$ cat config.mk
export PLATFORM = asap7
export DESIGN_NAME = mem_port_arbiter
export DESIGN_NICKNAME = d
export VERILOG_FILES = /design/src/rtl/mem_port_arbiter.sv
export SDC_FILE = /design/constraint.sdc
export NUM_CORES = 1
export LEC_CHECK = 0
export ABC_AREA = 1
export BUFFER_PORTS_ARGS = -buffer_cell BUFx2_ASAP7_75t_R
export CAP_MARGIN = 5
export CORE_ASPECT_RATIO = 0.9
export CORE_MARGIN = 1.5
export CORE_UTILIZATION = 48
export CORNER = TC
export DETAILED_ROUTE_END_ITERATION = 6
export HOLD_SLACK_MARGIN = 6.0
export PLACE_DENSITY_LB_ADDON = 0.12
export SLEW_MARGIN = 10
export SYNTH_ARGS = -nofsm -noshare
export SYNTH_HDL_FRONTEND = slang
export SYNTH_SLANG_ARGS = --single-unit
export TNS_END_PERCENT = 100
$ cat constraint.sdc
# times in ps, capacitances in fF
create_clock -name clk -period 330 [get_ports clk]
set_input_delay 0 -clock clk [delete_from_list [all_inputs] [get_ports clk]]
set_output_delay 0 -clock clk [all_outputs]
set_load 5 [all_outputs]
$ cat src/rtl/mem_port_arbiter.sv
// mem_port_arbiter
//   Shares one unified instruction/data memory between two requesters.
//   Port 0 is the CPU. Port 1 is the loader/debug master.
//   Accesses are serialised through IDLE -> ACC -> RESP using a req/ack
//   handshake, and arbitration is either round-robin or fixed CPU priority.
//
// Ports
//   clk, rst          clock; synchronous active-high reset
//   mN_req/we/addr/wdata
//                     requester N; all four are held stable until mN_ack
//   mN_ack            one-cycle completion pulse, issued in RESP
//   mN_rdata          read data register, loaded at the end of ACC
//   mem_addr/wdata/read/write
//                     memory side; all zero outside ACC
//   mem_rdata         combinational read data from the memory
//   busy              high whenever the FSM is not IDLE
//   grant_id          port that owns the current (or last) transaction
module mem_port_arbiter #(
    parameter int ADDR_W    = 32,
    parameter int DATA_W    = 32,
    parameter bit FIXED_PRI = 1'b0
) (
    input  logic              clk,
    input  logic              rst,
    input  logic              m0_req,
    input  logic              m0_we,
    input  logic [ADDR_W-1:0] m0_addr,
    input  logic [DATA_W-1:0] m0_wdata,
    output logic              m0_ack,
    output logic [DATA_W-1:0] m0_rdata,
    input  logic              m1_req,
    input  logic              m1_we,
    input  logic [ADDR_W-1:0] m1_addr,
    input  logic [DATA_W-1:0] m1_wdata,
    output logic              m1_ack,
    output logic [DATA_W-1:0] m1_rdata,
    output logic [ADDR_W-1:0] mem_addr,
    output logic [DATA_W-1:0] mem_wdata,
    output logic              mem_read,
    output logic              mem_write,
    input  logic [DATA_W-1:0] mem_rdata,
    output logic              busy,
    output logic              grant_id
);

    typedef enum logic [1:0] {IDLE, ACC, RESP} state_t;

    state_t state, state_nxt;
    logic   gnt_q, gnt_nxt, grant_fire;
    logic   last_q;   // last-granted port; starts at 1 so port 0 wins the first tie
    logic   acc_we;

    assign acc_we   = gnt_q ? m1_we : m0_we;
    assign grant_id = gnt_q;

    // State register
    always_ff @(posedge clk) begin
        if (rst) begin
            state    <= IDLE;
            gnt_q    <= 1'b0;
            last_q   <= 1'b1;
            m0_rdata <= '0;
            m1_rdata <= '0;
        end else begin
            state <= state_nxt;
            if (grant_fire) begin
                gnt_q  <= gnt_nxt;
                last_q <= gnt_nxt;
            end
            // Read data is captured only on reads; on a write it keeps its old value.
            if (state == ACC && !acc_we) begin
                if (gnt_q) m1_rdata <= mem_rdata;
                else       m0_rdata <= mem_rdata;
            end
        end
    end

    // Next-state logic
    always_comb begin
        state_nxt  = state;
        gnt_nxt    = gnt_q;
        grant_fire = 1'b0;
        case (state)
            IDLE: begin
                if (m0_req || m1_req) begin
                    state_nxt  = ACC;
                    grant_fire = 1'b1;
                    if (m0_req && m1_req) gnt_nxt = FIXED_PRI ? 1'b0 : ~last_q;
                    else                  gnt_nxt = m1_req;
                end
            end
            ACC: state_nxt = RESP;
            RESP: begin
                // Only the other port can be granted here. That alternates the
                // ports under contention and keeps port 1 alive under FIXED_PRI.
                if (gnt_q ? m0_req : m1_req) begin
                    state_nxt  = ACC;
                    grant_fire = 1'b1;
                    gnt_nxt    = ~gnt_q;
                end else begin
                    state_nxt = IDLE;
                end
            end
            default: state_nxt = IDLE;
        endcase
    end

    // Output logic
    always_comb begin
        mem_addr  = '0;
        mem_wdata = '0;
        mem_read  = 1'b0;
        mem_write = 1'b0;
        if (state == ACC) begin
            mem_addr  = gnt_q ? m1_addr  : m0_addr;
            mem_wdata = gnt_q ? m1_wdata : m0_wdata;
            // Gating with rst keeps a reset that lands in ACC from committing a write.
            mem_write = acc_we  & ~rst;
            mem_read  = ~acc_we & ~rst;
        end
        m0_ack = (state == RESP) && !gnt_q;
        m1_ack = (state == RESP) &&  gnt_q;
        busy   = (state != IDLE);
    end

endmodule
==> run metrics, run 1 <==
area added between synthesis and finish=52.1%; share of cells above drive strength 1=between 70% and 80%; Vias=about 6000; status=finished, final reports clean; Netlist Area Pre-Place=about 57 um2; adder-cell share of the synthesized area=0%; initial core utilization=approximately 50%; clk root buf=BUFx4; area leader, netlist=OA21x2; DRC errors left=0; Total Power=0.000701 W; FP Rows=37; slowest CP cell=DFFHQNx2; # H-tree levels=3; ys async rst share=0%; crit path max fanout=41; Crit. End Element=output pin; GP Congestion=0.599; die width=between 10 and 15 um; XOR/XNOR Fraction of Synth Area=0%; cell area power density=8040 nW/um2; HPWL after detailed placement=1.55 mm; cell leakage power=~90 nW; Clk Latency, worst-skew pair=between 60 and 70 ps; vias in the first global route=5847; setup violators final=0; die height=about 13 um; post-route cell area=slightly below 90 um2; PortBufs=about 300; Top delay family on crit path=buffers and inverters; deepest clock path buffer count=2; count leader, synth=OA21x2; most common library cells after synthesis=OA21x2 (225), INVx1 (71), DFFHQNx1 (68); net count after synthesis=about 630; largest family of logic cells by synthesized area=compound AO/OA/AOI/OAI gates; Max-cap violations=0; Top Ports=300; synth warn=1; setup TNS=0 ps; Buf/Inv on CP=3; Die Area=194 um2; Crit Path Class=flip-flop to output pin; Critical path origin=grant_id; clk_skew=about 3.4 ps; Inst Count DP=slightly above 800; top cell type's share of synthesized area=roughly two fifths; Core Area=roughly 110 um2; Detail Route Antenna Nets=0; register area share after synthesis=between 30% and 40%; Rel. slew slack=54.0%; CP peak stage delay=roughly 81 ps; hold path start=m1_req; Post-Synthesis Cells=468; grt ovf=0; global-route wire length before repair=3.00 mm; Arr. time, crit path=between 300 and 400 ps; Slew @ Worst Pin=between 100 and 150 ps; Worst setup SP type=flip-flop; Global Route Usage Sum=12.1%; final worst slack=19.4 ps; type of the tightest min-delay check=input port to flip-flop; Iter 0 DRT Violations=91; WL/cell=2.16 um; synth unique cells=21; post-synthesis simple-gate area fraction=3.46%; Pre-Repair DR Iteration Count=3; Top FF cell, synth=DFFHQNx1; non-filler cells, final=928; Max Slew Vio Count=0; fmax=~3200 MHz; n_diodes=0; fin crit period=roughly 310 ps; RR Startpoint=state[1]; CP Cell Sequence=INVx8 -> BUFx3 -> OA21x2 -> BUFx2; footprint of the multi-input gates=approximately 30 um2; Clock Sinks=68; compound-cell area share of the yosys netlist=48.3%; dpl ws=approximately 40 ps; flip-flop and latch area=19.8 um2; Area contributors post-synth=OA21x2 (40%), DFFHQNx1 (35%), AOI21x1 (7.5%); Mean Syn Cell Area=roughly 0.12 um2; Seq cells post-synth=slightly below 70; DP Area=a little under 80 um2; largest net degree at the start of global routing=65; clk slew on worst S/H paths=~21 ps; TritonCTS Buffers=9; VDD IR max=3830 uV; TritonCTS clock tree=done; Routed WL=about 2.0 mm; RSZ-0062 raised after global routing=no; final hold viol count=0; Req. time, crit path=around 330 ps; Vias/cell=around 6.5; fin nets=1016; crit share post-route=between 90% and 100%; Fillers=roughly 580
[state kept, by name (all words and copies together), names as in the netlist]
register	count
last_q	1
grant_id	1
state	2
m0_rdata	32
m1_rdata	32
[layout by cell type, fill, tap and decap left out, drive strengths merged]
master  instances
AOI21          37
OAI21           1
AND2            3
AND3            3
NOR2            8
INV            74
BUF           427
OA211           1
DFFHQN         68
OA21          225
AOI211          1
NAND2           6
[where the power goes]
part	total [W]	switching (W)	internal (W)
combinational	0.000260	0.000130	0.000130
sequential	0.000269	0.00000863	0.000260
clock	0.000172	0.0000807	0.0000910
[layout make-up]
cell class,instances,area share [%]
repair buffers,412,34.9
inverters,74,3.86
clock buffers,15,1.96
multi-input cells,285,34.0
well taps,74,2.47
flip-flops and latches,68,22.8
[per-stage QoR]
stage          hold slack (ps)  utilization (%)
2_1_floorplan             10.8                -
3_3_place_gp              28.7             67.6
3_5_place_dp              28.9             67.6
4_1_cts                   8.68             75.7
5_1_grt                   7.94             75.9
6_report                  10.5             75.9
[metal layers]
| layer | GRT usage (%) | routed length [um] | vias up |
|---|---|---|---|
| M7 | 0 | 0 | - |
| M3 | 21.1 | 826 | 500 |
| M5 | 8.87 | 248 | 0 |
| M1 | - | - | 2325 |
| M2 | 23.2 | 646 | 2968 |
| M4 | 7.55 | 278 | 196 |
| M6 | 0 | 0 | 0 |
[tightest hold or removal path: cells and delay by family]
family / cells / cell delay (ps)
buf+inv: 3 / 46
simple gates: 3 / 40
[logic make-up (layout without fill, tap and decap cells)]
kind of cell	after synthesis	count (layout)
AO/OA/AOI/OAI	265	265
buffers and inverters	115	501
flip-flops	68	68
AND/OR/NAND/NOR	20	20
[path summary, 6_finish.rpt]
| check | to | slack (ps) | cells after the start |
|---|---|---|---|
| worst max register to register | m0_rdata[22] | 21 | 7 |
| worst min register to register | m1_rdata[29] | 68 | 2 |
| worst max-delay path | mem_addr[8] | 19 | 4 |
| worst min-delay path | state[0] | 10 | 6 |
[timing repair]
action,CTS,global route
hold buffers,103,0
gates resized for setup,1,1
hold endpoints to repair,67,0
setup endpoints to repair,7,54
setup buffers,0,2
No activity file was read; power rests on OpenSTA's default activity.
==> run 2: changes to the inputs <==
--- a/config.mk
+++ b/config.mk
@@ -10,7 +10,7 @@
 export CAP_MARGIN = 5
 export CORE_ASPECT_RATIO = 0.9
 export CORE_MARGIN = 1.5
-export CORE_UTILIZATION = 48
+export CORE_UTILIZATION = 40
 export CORNER = TC
 export DETAILED_ROUTE_END_ITERATION = 6
 export HOLD_SLACK_MARGIN = 6.0
==> constraint.sdc (replaced) <==
# times in ps, capacitances in fF
create_clock -name clk -period 259 [get_ports clk]
set_input_delay 0 -clock clk [delete_from_list [all_inputs] [get_ports clk]]
set_output_delay 0 -clock clk [all_outputs]
set_load 5 [all_outputs]
==> run 2 against run 1 <==
- the flow now finishes with violations (setup timing)
- via count up 4.0%
- global-route usage shrank 0.97 points
- clock-buffer cell count stayed put
- sequential share of layout area is 2.2 points lower
- die area rose by 16%
- utilization is 6.5 points lower
- power increased by 43%
- cell count grew 4.4%
- largest power group is now combinational logic
==> run metrics, run 2 (synthesized netlist as in run 1, its figures left out) <==
DRC errors left=0 (unchanged); setup violators final=65 (+65); cell area power density=10400 nW/um2 (+29%); clk root buf=BUFx4; Detail Route Antenna Nets=0 (unchanged); fin crit period=between 200 and 300 ps; die width=15.6 um (+7.6%); Top delay family on crit path=buffers and inverters; cell leakage power=112 nW (+23%); TritonCTS Buffers=9 (unchanged); M4 wire len=250 um (-10%); Largest regs=m0_rdata: 32 flops, m1_rdata: 32 flops, state: 2 flops; slowest CP cell=DFFHQNx1; Levels on crit path=6 (+2); Arr. time, crit path=274 ps (-37 ps); highest-count cells in the layout ignoring fill and taps=BUFx2 (352), OA21x2 (225), INVx1 (70); Pre-Repair DR Iteration Count=4 (+1); TritonCTS clock tree=done; failing checks=setup timing; non-filler cells, final=969 (+4.4%); Vias/cell=6.43 (-0.38%); Req. time, crit path=259 ps (-71 ps); status=finished with violations; WL/cell=2.26 um (+4.7%); area added between synthesis and finish=68.5%; Crit. End Element=output pin; fin nets=1048 (+3.1%); n_diodes=0 (unchanged); initial core utilization=41.2% (-8.7 points); most common cell after layout, fill and taps aside=BUFx2; Routed WL=2.19 mm (+9.3%); largest net degree at the start of global routing=41 (-37%); CP Cell Sequence=INVx2 -> NOR2x2 -> BUFx4f -> OA21x2 -> OA21x2 -> BUFx2; CP peak stage delay=61 ps (-20 ps); Top Ports=300 (unchanged); GP Congestion=0.608 (+1.5%); HPWL after detailed placement=1.59 mm (+2.6%); dpl ws=14.2 ps (-25.4 ps); crit path max fanout=5 (-88%); PortBufs=299 (unchanged); deepest clock path buffer count=2 (unchanged); share of cells above drive strength 1=78.8% (+1.1 points); WL M3=966 um (+17%); final hold viol count=0 (unchanged); Total Power=0.00100 W (+43%); WL M2=744 um (+15%); footprint of the multi-input gates=29.9 um2 (+0.88%); type of the tightest min-delay check=input port to flip-flop; Max Slew Vio Count=0 (unchanged); hold slack=8.65 ps (-1.84 ps); setup TNS=-536 ps (-536 ps); Max-cap violations=0 (unchanged); VDD IR max=5400 uV (+41%); Global Route Usage Sum=11.2% (-0.97 points); Worst setup SP type=flip-flop; # H-tree levels=3 (unchanged); hold depth=5 (-1); Core Area=139 um2 (+21%); grt ovf=0 (unchanged); Clock Sinks=68 (unchanged); Crit Path Class=flip-flop to output pin; crit share post-route=106%; clk_skew=4.29 ps (+0.937 ps); final worst slack=-14.7 ps (-34.2 ps); RSZ-0062 raised after global routing=yes; Iter 0 DRT Violations=64 (-30%); Vias=6230 (+4.0%); global-route wire length before repair=3.20 mm (+6.9%); vias in the first global route=6038 (+3.3%); CP dominant cell by count=OA21x2; R2R cell count=7 (unchanged); die height=14.4 um (+7.4%); Reg2Reg Setup Slack=6 ps (-14 ps); Inst Count DP=824 (+2.0%); Buf/Inv on CP=3 (unchanged); Die Area=224 um2 (+16%); Clk Latency, worst-skew pair=63 ps (+2 ps); fmax=3650 MHz; Fillers=746 (+30%); FP Rows=41 (+11%); flip-flop and latch area=19.8 um2 (unchanged); clk slew on worst S/H paths=24 ps (+2 ps); Slew @ Worst Pin=151 ps (+4.07 ps); Rel. slew slack=52.7% (-1.3 points)
==> run 2: cell count changes in the layout (fill, tap and decap cells not counted), sizes merged <==
cell | previous run | this run
BUF | 427 | 458
INV | 74 | 75
NOR2 | 8 | 9
==> run 2: metal layers <==
layer,vias to the layer above,track usage (%),part of all wire (%)
M7,-,0,0
M6,0,0,0
M5,2,6.86,10
M4,209,5.38,11
M3,490,21.3,44
M2,3138,21.6,34
M1,2391,-,-
==> run 2: cell type report <==
class | instances | area share, %
repair buffers | 443 | 40.2
inverters | 74 | 3.53
well taps | 82 | 2.48
multi-input cells | 286 | 31.0
clock inverters | 1 | 0.0755
clock buffers | 15 | 2.19
flip-flops and latches | 68 | 20.5
==> run 2: metrics by stage <==
stage / utilization (%) / area (um2)
2_1_floorplan: - / 57.3
3_3_place_gp: 56.8 / 79.1
3_5_place_dp: 56.8 / 79.1
4_1_cts: 67.6 / 94.2
5_1_grt: 69.4 / 96.6
6_report: 69.4 / 96.6
==> run 2: power by group <==
| part | switching (W) | leakage (nW) | internal (W) |
|---|---|---|---|
| Clock | 0.000112 | 2.92 | 0.000158 |
| Sequential | 0.00000989 | 15.1 | 0.000331 |
| Combinational | 0.000181 | 93.9 | 0.000211 |
==> run 2: timing repair <==
item	CTS	global route
gates resized for setup	161	48
endpoints found under the hold margin	68	5
endpoints found under the setup margin	68	94
gates cloned	6	4
pin swaps	0	2
setup buffers	6	4
hold buffers	105	4
==> run 2: path summary, 6_finish.rpt <==
kind	from	end
min	mem_rdata[21]	m1_rdata[21]
max	state[1]	mem_wdata[31]
min reg2reg	m1_rdata[7]	m1_rdata[7]
max reg2reg	state[1]	m0_rdata[14]
==> run 2: worst min-delay path, stage by stage <==
cell and delay (ps):
BUFx2 15, BUFx2 17, BUFx2 18, OA21x2 23, OA21x2 15
